## config.mk

```make
export PLATFORM = asap7
export DESIGN_NAME = usb_host_arbiter
export DESIGN_NICKNAME = d
export VERILOG_FILES = /design/src/rtl/usb_host_arbiter.sv
export SDC_FILE = /design/constraint.sdc
export NUM_CORES = 1
export LEC_CHECK = 0
export ABC_AREA = 1
export BUFFER_PORTS_ARGS = -buffer_cell BUFx3_ASAP7_75t_R
export CAP_MARGIN = 20
export CORE_UTILIZATION = 48
export CORNER = BC
export DETAILED_ROUTE_END_ITERATION = 7
export HOLD_SLACK_MARGIN = 5.0
export PLACE_DENSITY = 0.9
export SYNTH_ARGS = -nofsm -noshare
export SYNTH_HDL_FRONTEND = slang
export SYNTH_SLANG_ARGS = --single-unit
```

## constraint.sdc

```tcl
# times in ps, capacitances in fF
create_clock -name clk -period 160 [get_ports clk]
set_clock_uncertainty 15 [all_clocks]
set_input_delay 8 -clock clk [delete_from_list [all_inputs] [get_ports clk]]
set_output_delay 8 -clock clk [all_outputs]
set_load 5 [all_outputs]
```

## src/rtl/usb_host_arbiter.sv

```systemverilog
// Fixed-priority PHY transmit arbiter: six sources onto one registered UTMI/ULPI TX data/valid pair.
// Optional status outputs (arb_grant, arb_conflict) are enabled by defining USB_HOST_ARB_STATUS_EN.
module usb_host_arbiter #(
    parameter int unsigned DATA_W = 8
) (
    input  logic              clk,
    input  logic              rst_n,
    input  logic [DATA_W-1:0] reset_tx_data,
    input  logic              reset_tx_valid,
    input  logic              reset_active,
    input  logic [DATA_W-1:0] enum_tx_data,
    input  logic              enum_tx_valid,
    input  logic              enum_active,
    input  logic [DATA_W-1:0] trans_tx_data,
    input  logic              trans_tx_valid,
    input  logic              trans_active,
    input  logic [DATA_W-1:0] sof_tx_data,
    input  logic              sof_tx_valid,
    input  logic              sof_active,
    input  logic [DATA_W-1:0] token_tx_data,
    input  logic              token_tx_valid,
    input  logic              token_active,
    input  logic [DATA_W-1:0] protocol_tx_data,
    input  logic              protocol_tx_valid,
    input  logic              protocol_active,
`ifdef USB_HOST_ARB_STATUS_EN
    output logic [2:0]        arb_grant,
    output logic              arb_conflict,
`endif
    output logic [DATA_W-1:0] phy_tx_data,
    output logic              phy_tx_valid
);

    logic [DATA_W-1:0] data_d, data_q;
    logic              valid_d, valid_q;

    // Selection looks only at *_active; a granted source with valid low still drives its data.
    always_comb begin
        data_d  = '0;
        valid_d = 1'b0;
        if (reset_active) begin
            data_d  = reset_tx_data;
            valid_d = reset_tx_valid;
        end else if (enum_active) begin
            data_d  = enum_tx_data;
            valid_d = enum_tx_valid;
        end else if (trans_active) begin
            data_d  = trans_tx_data;
            valid_d = trans_tx_valid;
        end else if (sof_active) begin
            data_d  = sof_tx_data;
            valid_d = sof_tx_valid;
        end else if (token_active) begin
            data_d  = token_tx_data;
            valid_d = token_tx_valid;
        end else if (protocol_active) begin
            data_d  = protocol_tx_data;
            valid_d = protocol_tx_valid;
        end
    end

    always_ff @(posedge clk) begin
        if (!rst_n) begin
            data_q  <= '0;
            valid_q <= 1'b0;
        end else begin
            data_q  <= data_d;
            valid_q <= valid_d;
        end
    end

    assign phy_tx_data  = data_q;
    assign phy_tx_valid = valid_q;

`ifdef USB_HOST_ARB_STATUS_EN
    localparam logic [2:0] GrantIdle = 3'd7;

    logic [2:0] grant_d, grant_q;
    logic       conflict_d, conflict_q;
    logic [5:0] active_vec;

    assign active_vec = {protocol_active, token_active, sof_active,
                         trans_active, enum_active, reset_active};

    always_comb begin
        grant_d = GrantIdle;
        if (reset_active)         grant_d = 3'd0;
        else if (enum_active)     grant_d = 3'd1;
        else if (trans_active)    grant_d = 3'd2;
        else if (sof_active)      grant_d = 3'd3;
        else if (token_active)    grant_d = 3'd4;
        else if (protocol_active) grant_d = 3'd5;
        // More than one bit set: clear the lowest set bit and see if anything remains.
        conflict_d = |(active_vec & (active_vec - 6'd1));
    end

    always_ff @(posedge clk) begin
        if (!rst_n) begin
            grant_q    <= GrantIdle;
            conflict_q <= 1'b0;
        end else begin
            grant_q    <= grant_d;
            conflict_q <= conflict_d;
        end
    end

    assign arb_grant    = grant_q;
    assign arb_conflict = conflict_q;
`endif

endmodule

```

==> run metrics, run 1 <==
most frequent cells after synthesis=AOI21x1, OAI21x1; final-report hold violation count=0; Yosys cell types=16; Worst path slowest cell=DFFHQNx1; finished layout cell area=26.4 µm²; grt total ovfl=0; row count=20; VDD IR-drop max=11.3 mV; unrepaired setup endpoints after global routing=no; Post-Syn Area=14.8 µm²; critical-path maximum fanout=1; Vias=1679; deepest clock path buffer count=2; headroom to the max-slew limit=83.4%; CP Data Required Time=137 ps; area of the multi-input gates=9.58 µm²; critical path startpoint category=flip-flop; Cells after Synth=111; Int Power=230 µW; number of global-route vias before repair=1740; mean area per synthesized cell=0.133 µm²; top-area cell type share of the netlist area=28.4%; Nets=about 310; Clock power frac=18.2%; Switching Fraction=36.9%; Setup Buffers After CTS=0; Area after DPL=20.9 µm²; share of cells above drive strength 1=64.0%; root buf cell=BUFx2; Initial DRT Pass Iterations=2; Max Cap Viol=0; FF+latch area=2.62 µm²; synth-to-layout area growth=78.8%; post-synth net total=173; Slowest Stage Delay on Critical Path=slightly below 40 ps; Leak=0.0149 µW; crit-path cells=INVx1 -> BUFx3; die height=7.55 µm; final wirelength=537 µm; H-tree depth=1; # DRC=0; Compound-Gate Fraction of Synth Area=49.8%; final setup violation count=0; cts hold-fix bufs=just over 70; hpwl dp=between 300 and 400 µm; Final min period=about 120 ps; Starting Density=49.7%; first-pass GRT wire length=898 µm; Port Buffer Count=70; post-route clock period utilization=74.2%; power per cell area=13800 mW/mm²; most frequent cell after synthesis=AOI21x1; Simple-Gate Fraction of Synth Area=15.1%; largest net degree at the start of global routing=11; Core Region=between 20 and 30 µm²; Seq pwr share=25.8%; Die Span X=around 7.5 µm; DR iter-0 viols=8; Vias per Instance=5.79; largest family of logic cells by synthesized area=compound AO/OA/AOI/OAI gates; Avg WL per Cell=1.85 µm; post-synthesis adder-cell area fraction=0%; CTS tree=built; post-CTS sizing=0; Synth area leaders=AOI21x1, OAI21x1, DFFHQNx1; Worst Tran Pin Value=53.2 ps; Crit Path Class=flip-flop to primary output; Filler Cell Count=around 110; Hold Path Class=input pin to flip-flop; Syn. warnings=1; XOR/XNOR share of the synthesized area=0%; status=finished clean; Top FF cell, synth=DFFHQNx1; Logic pwr share=56.0%; clock transition at the registers of the reported paths=15 ps; Bufs and invs on worst path=2; Finished Core Util=88.8%; sw power=134 µW; ant diodes=0; crit path capture type=primary output; Die Area=57.0 µm²; CTS Buf Count=3; fmax=8.43 GHz; sequential fraction of the synthesis area=around 18%; TNS Setup=0 ps; family with the most delay on the worst path=flip-flops; CP arrival=96 ps; Max Slew Vio Count=0; Synth area leader=AOI21x1; I/O pin count=71; clk sink count=9; share of flip-flops with an asynchronous set or reset=0%; gp weighted congestion=0.496; antenna viol nets, final=0; GRT Resource Usage Total=12.2%; FF+latch count, synth=9
## power groups by stage
stage | logic [µW] | registers [µW] | clock network [µW]
after floorplan | 97.3 | 95.5 | 0
after global placement | 152 | 95.6 | 0
after detailed placement | 153 | 95.7 | 0
after CTS | 198 | 93.4 | 62.1
after global routing | 211 | 94.0 | 68.8
final | 204 | 94.0 | 66.2
## cell type report
cell class	instances	share of cell area, %
multi-input cells	81	36.3
well taps	40	4.42
clock buffers	4	1.10
repair buffers	142	43.1
inverters	14	5.19
flip-flops and latches	9	9.94
## per-stage QoR
stage | hold slack [ps] | std cells | setup slack (ps) | total power [µW]
2_1_floorplan | -4.32 | 111 | 61.6 | 193
3_3_place_gp | 7.84 | 214 | 43.3 | 247
3_5_place_dp | 8.05 | 214 | 42.0 | 249
4_1_cts | 14.2 | 290 | 48.7 | 353
5_1_grt | 14.7 | 290 | 37.3 | 374
6_report | 14.2 | 290 | 41.3 | 364
## layout by cell type (no fill, tap or decap), drive strengths merged
cell type  instances
CKINVDC            1
BUF              146
INV               13
AND2               9
AOI21             36
NAND3              9
OAI21             27
DFFHQN             9
## kinds of logic after synthesis
logic type	Yosys count
buffers and inverters	21
AND/OR/NAND/NOR	18
AO/OA/AOI/OAI	63
flip-flops	9
## final timing paths
kind | startpoint | to | slack [ps] | depth (start not counted)
max | phy_tx_valid | phy_tx_valid | 41 | 2
min | trans_tx_data[5] | phy_tx_data[5] | 14 | 6
## flip-flops by register name, summed over array words and instances (netlist names)
name / cells
phy_tx_data: 8
phy_tx_valid: 1
## tightest hold or removal path: stages
cell and delay, ps:
BUFx3 9, AND2x2 13, OAI21x1 9, AOI21x1 6, BUFx2 12, BUFx2 12
## layer usage
layer	routed length, µm	GRT usage (%)	up-vias
M1	-	-	661
M4	74	5.68	27
M5	24	2.64	0
M7	0	0	-
M3	264	25.7	156
M2	173	25.2	835
M6	0	0	0
Note: power is estimated with default switching activity, not from simulation.
==> run 2: changes to the inputs <==
ABC_AREA = 0   (was 1)
CORE_UTILIZATION = 36   (was 48)
PLACE_DENSITY = 0.81   (was 0.9)
clock period = 102 ps   (was 160 ps; I/O delays follow)
==> run metrics, run 2 <==
status=complete, but fails checks; failing checks=setup timing; deepest clock path buffer count=2 (unchanged); Seq pwr share=29.6% (+3.8 points); post-synth net total=157 (-9.2%); FF+latch count, synth=9 (unchanged); Final min period=109 ps; Place WS=-15.7 ps (-57.7 ps); Initial DRT Pass Iterations=4 (+2); Avg WL per Cell=1.56 µm (-16%); finished layout cell area=21.5 µm² (-19%); GRT busiest layer=M3; final wirelength=390 µm (-27%); Largest register FFs=8 (unchanged); DR iter-0 viols=34 (+26); Clock power frac=19.7% (+1.5 points); hpwl dp=296 µm (-6.7%); GRT Resource Usage Total=8.80% (-3.4 points); Finished Core Util=77.6% (-11 points); top-area cell type share of the netlist area=34.2% (+5.8 points); critical path startpoint category=flip-flop; H-tree depth=1 (unchanged); synth-to-layout area growth=100%; Die Area=55.6 µm² (-2.3%); M3 Usage GRT=17.2% (-8.5 points); post-route clock period utilization=107%; CTS tree=built; headroom to the max-slew limit=92.2% (+8.9 points); Int Power=357 µW (+55%); row count=19 (-5.0%); Port Buffer Count=70 (unchanged); number of global-route vias before repair=1470 (-16%); Hold Path Class=input pin to flip-flop; share of flip-flops with an asynchronous set or reset=0% (unchanged); Worst Tran Pin Value=24.8 ps (-28.4 ps); Nets=275 (-12%); power per cell area=23100 mW/mm² (+67%); final-report hold violation count=0 (unchanged); fmax=9.19 GHz; Crit Path Class=flip-flop to primary output; crit path capture type=primary output; Logic pwr share=50.7% (-5.3 points); root buf cell=BUFx2; sw power=139 µW (+3.4%); antenna viol nets, final=0 (unchanged); first-pass GRT wire length=658 µm (-27%); Post-Syn Area=10.7 µm² (-27%); clk sink count=9 (unchanged); Max Cap Viol=0 (unchanged); most frequent cells in the layout=BUFx3, BUFx2, OA21x2; Filler Cell Count=154 (+45%); grt total ovfl=0 (unchanged); I/O pin count=71 (unchanged); sequential fraction of the synthesis area=24.5% (+6.7 points); Bufs and invs on worst path=2 (unchanged); Top FF cell, synth=DFFHQNx1; unrepaired setup endpoints after global routing=yes; family with the most delay on the worst path=flip-flops; gp weighted congestion=0.513 (+3.4%); VDD IR-drop max=13.1 mV (+16%); Syn. warnings=1 (unchanged); Leak=0.0132 µW (-11%); # DRC=0 (unchanged); critical-path maximum fanout=1 (unchanged); Vias=1398 (-17%); mean area per synthesized cell=0.113 µm² (-15%); Area after DPL=18.0 µm² (-14%); CTS Buf Count=3 (unchanged); Vias per Instance=5.59 (-3.4%); Starting Density=38.7% (-11 points); largest net degree at the start of global routing=10 (-1); most frequent cells after synthesis=OA21x2, AO21x1, INVx1; Yosys cell types=14 (-2); Setup Buffers After CTS=0 (unchanged); Cells after Synth=95 (-14%); die height=7.46 µm (-1.2%); Worst path slowest cell=DFFHQNx1; clock transition at the registers of the reported paths=13 ps (-2 ps); Core Region=27.7 µm² (-6.9%); share of cells above drive strength 1=77.8% (+14 points); global-route track usage on M4=5.51% (-0.17 points); Max Slew Vio Count=0 (unchanged); crit-path cells=INVx1 -> BUFx3; Synth area leader=OA21x2; most frequent cell after synthesis=OA21x2; Synth area leaders=OA21x2, DFFHQNx1, AO221x1; commonest non-fill, non-tap cell in the layout=BUFx3; final setup violation count=9 (+9); Switching Fraction=28.0% (-8.9 points); Die Span X=7.46 µm (-1.2%); Slowest Stage Delay on Critical Path=37 ps (-2 ps); CP Data Required Time=82 ps (-55 ps); M2 usage=16.7% (-8.5 points); CP arrival=89 ps (-7 ps); setup ws final=-6.87 ps (-48.2 ps); ant diodes=0 (unchanged)
==> run 2: power groups by stage <==
| stage | Sequential [µW] | Clock [µW] | Combinational [µW] |
|---|---|---|---|
| after floorplan | 150 | 0 | 114 |
| after global placement | 150 | 0 | 205 |
| after detailed placement | 150 | 0 | 207 |
| after CTS | 147 | 96.0 | 249 |
| after global routing | 147 | 103 | 260 |
| final | 147 | 97.5 | 251 |
==> run 2: area by class of cell <==
cell class | count | area, µm² | area share (%)
multi-input combinational | 67 | 6.91 | 32.2
inverter | 13 | 0.671 | 3.12
timing repair buffer | 119 | 9.89 | 46.0
sequential | 9 | 2.62 | 12.2
tap | 38 | 1.11 | 5.16
clock buffer | 4 | 0.292 | 1.36
==> run 2: what timing repair did <==
action / 4_1_cts / 5_1_grt
pin swaps: 0 / 0
gates resized for setup: 0 / 0
hold buffers: 44 / 0
setup endpoints to repair: 9 / 9
hold endpoints to repair: 9 / 0
==> run 2: logic make-up (layout without fill, tap and decap cells) <==
logic type / after synthesis / count (layout) / share of synthesized area [%]
compound gates: 55 / 55 / 54.1
buf+inv: 19 / 136 / 11.1
flops: 9 / 9 / 24.5
simple gates: 12 / 12 / 10.3
==> run 2: per-stage QoR <==
| step | TNS (ps) | power, µW | cells | hold WS [ps] |
|---|---|---|---|---|
| after global routing | -80.9 | 510 | 250 | 5.17 |
| final | -52.9 | 496 | 250 | 5.27 |
| after detailed placement | -124 | 357 | 202 | 16.6 |
| after CTS | -50.3 | 492 | 250 | 5.12 |
| after global placement | -111 | 355 | 202 | 16.7 |
| after floorplan | -35.6 | 264 | 95 | 5.65 |
==> run 2: final timing paths <==
path | start | endpoint | slack [ps] | cells past startpoint
worst max-delay path | phy_tx_data[5] | phy_tx_data[5] | -7 | 2
worst min-delay path | enum_tx_data[5] | phy_tx_data[5] | 5 | 4
==> run 2: metal layers <==
metal	routed length, µm	vias up
M3	169	148
M7	0	-
M6	0	0
M4	65	34
M2	124	637
M1	-	579
M5	30	0
==> run 3: changes to the inputs <==
CORE_UTILIZATION = 43   (was 36)
PLACE_DENSITY = 0.94   (was 0.81)
clock period = 140 ps   (was 102 ps; I/O delays follow)
==> run metrics, run 3 (same netlist as run 2, synthesis figures left out) <==
root buf cell=BUFx2; TNS Setup=0 ps (+52.9 ps); number of global-route vias before repair=1513 (+2.9%); final setup violation count=0 (-9); critical-path maximum fanout=1 (unchanged); Nets=270 (-1.8%); share of cells above drive strength 1=76.8% (-1.0 points); Vias per Instance=5.48 (-2.0%); Vias=1332 (-4.7%); most frequent cells in the layout=BUFx3, BUFx2, OA21x2; H-tree depth=1 (unchanged); row count=18 (-1); setup ws final=29.5 ps (+36.4 ps); total power=354 µW (-29%); status=finished clean; clock transition at the registers of the reported paths=13 ps (about the same); largest net degree at the start of global routing=12 (+2); Worst Tran Pin Value=43.0 ps (+18.2 ps); # DRC=0 (unchanged); Die Area=48.9 µm² (-12%); synth-to-layout area growth=94.0%; Post-Layout Cell Count=243 (-2.8%); Place WS=14.8 ps (+30.5 ps); Final min period=110 ps; critical path startpoint category=flip-flop; headroom to the max-slew limit=86.6% (-5.7 points); power per cell area=17000 mW/mm² (-26%); Max Slew Vio Count=0 (unchanged); Die Span X=7.00 µm (-6.2%); antenna viol nets, final=0 (unchanged); final-report hold violation count=0 (unchanged); Max Cap Viol=0 (unchanged); Filler Cell Count=103 (-33%); Starting Density=44.4% (+5.7 points); ant diodes=0 (unchanged); final wirelength=359 µm (-7.9%); commonest non-fill, non-tap cell in the layout=BUFx3; VDD IR-drop max=8.42 mV (-36%); Core Region=24.1 µm² (-13%); CTS Buf Count=3 (unchanged); grt total ovfl=0 (unchanged); clk sink count=9 (unchanged); Largest register FFs=8 (unchanged); CP arrival=88 ps (about the same); CTS tree=built; Placed Cells=195 (-3.5%); crit path capture type=primary output; Avg WL per Cell=1.48 µm (-5.3%); deepest clock path buffer count=2 (unchanged); Port Buffer Count=70 (unchanged); Initial DRT Pass Iterations=2 (-2); Hold Path Class=input pin to flip-flop; Crit Path Class=flip-flop to primary output; I/O pin count=71 (unchanged); unrepaired setup endpoints after global routing=no; hpwl dp=274 µm (-7.7%); GRT Resource Usage Total=9.73% (+0.93 points); Finished Core Util=86.2% (+8.7 points); gp weighted congestion=0.551 (+7.3%); first-pass GRT wire length=619 µm (-5.9%); Leak=0.0127 µW (-3.9%); fmax=9.05 GHz; DR iter-0 viols=20 (-41%); die height=7.00 µm (-6.2%); post-route clock period utilization=78.9%; CP Data Required Time=118 ps (+36 ps)
## run 3: changes by cell type in the layout (fill, tap and decap cells not counted), sizes merged
cell	before	now
BUF	123	118
## run 3: report_power, final
group / total (µW) / internal [µW] / switching [µW]
registers: 107 / 105 / 2.14
clock network: 71.3 / 37.7 / 33.6
logic: 176 / 113 / 63.2
total: 354 / 255 / 98.9
## run 3: worst max-delay path, cell delays in order (launching register included)
cell and delay, ps:
DFFHQNx1 37, INVx1 6, BUFx3 16
## run 3: through the flow
step | hold WS (ps) | instance area (µm²)
after floorplan | 7.55 | 10.7
after global placement | 18.6 | 17.3
after detailed placement | 18.6 | 17.3
after CTS | 5.88 | 20.8
after global routing | 5.80 | 20.8
final | 7.09 | 20.8
## run 3: repair_timing
action / CTS / global route
hold endpoints to repair: 9 / 0
resized for setup: 0 / 0
setup buffers: 0 / 0
hold buffers: 44 / 0
## run 3: final cells by class
class | instances | area [µm²] | area share, %
Clock buffer | 4 | 0.292 | 1.40
Inverter | 13 | 0.612 | 2.94
Multi-Input combinational cell | 67 | 6.91 | 33.2
Sequential cell | 9 | 2.62 | 12.6
Tap cell | 36 | 1.05 | 5.04
Timing Repair Buffer | 114 | 9.33 | 44.8
## run 3: final timing paths
path                             from  slack (ps)  cells past startpoint             end
worst min-delay path  enum_tx_data[1]           7                      4  phy_tx_data[1]
worst max-delay path   phy_tx_data[4]          30                      2  phy_tx_data[4]
## run 3: routing by layer
layer	part of all wire [%]	global-route usage [%]	wire, µm
M7	0	0	0
M2	31	16.6	113
M5	8.4	5.43	30
M4	16	6.74	57
M3	44	19.3	157
M6	0	0	0
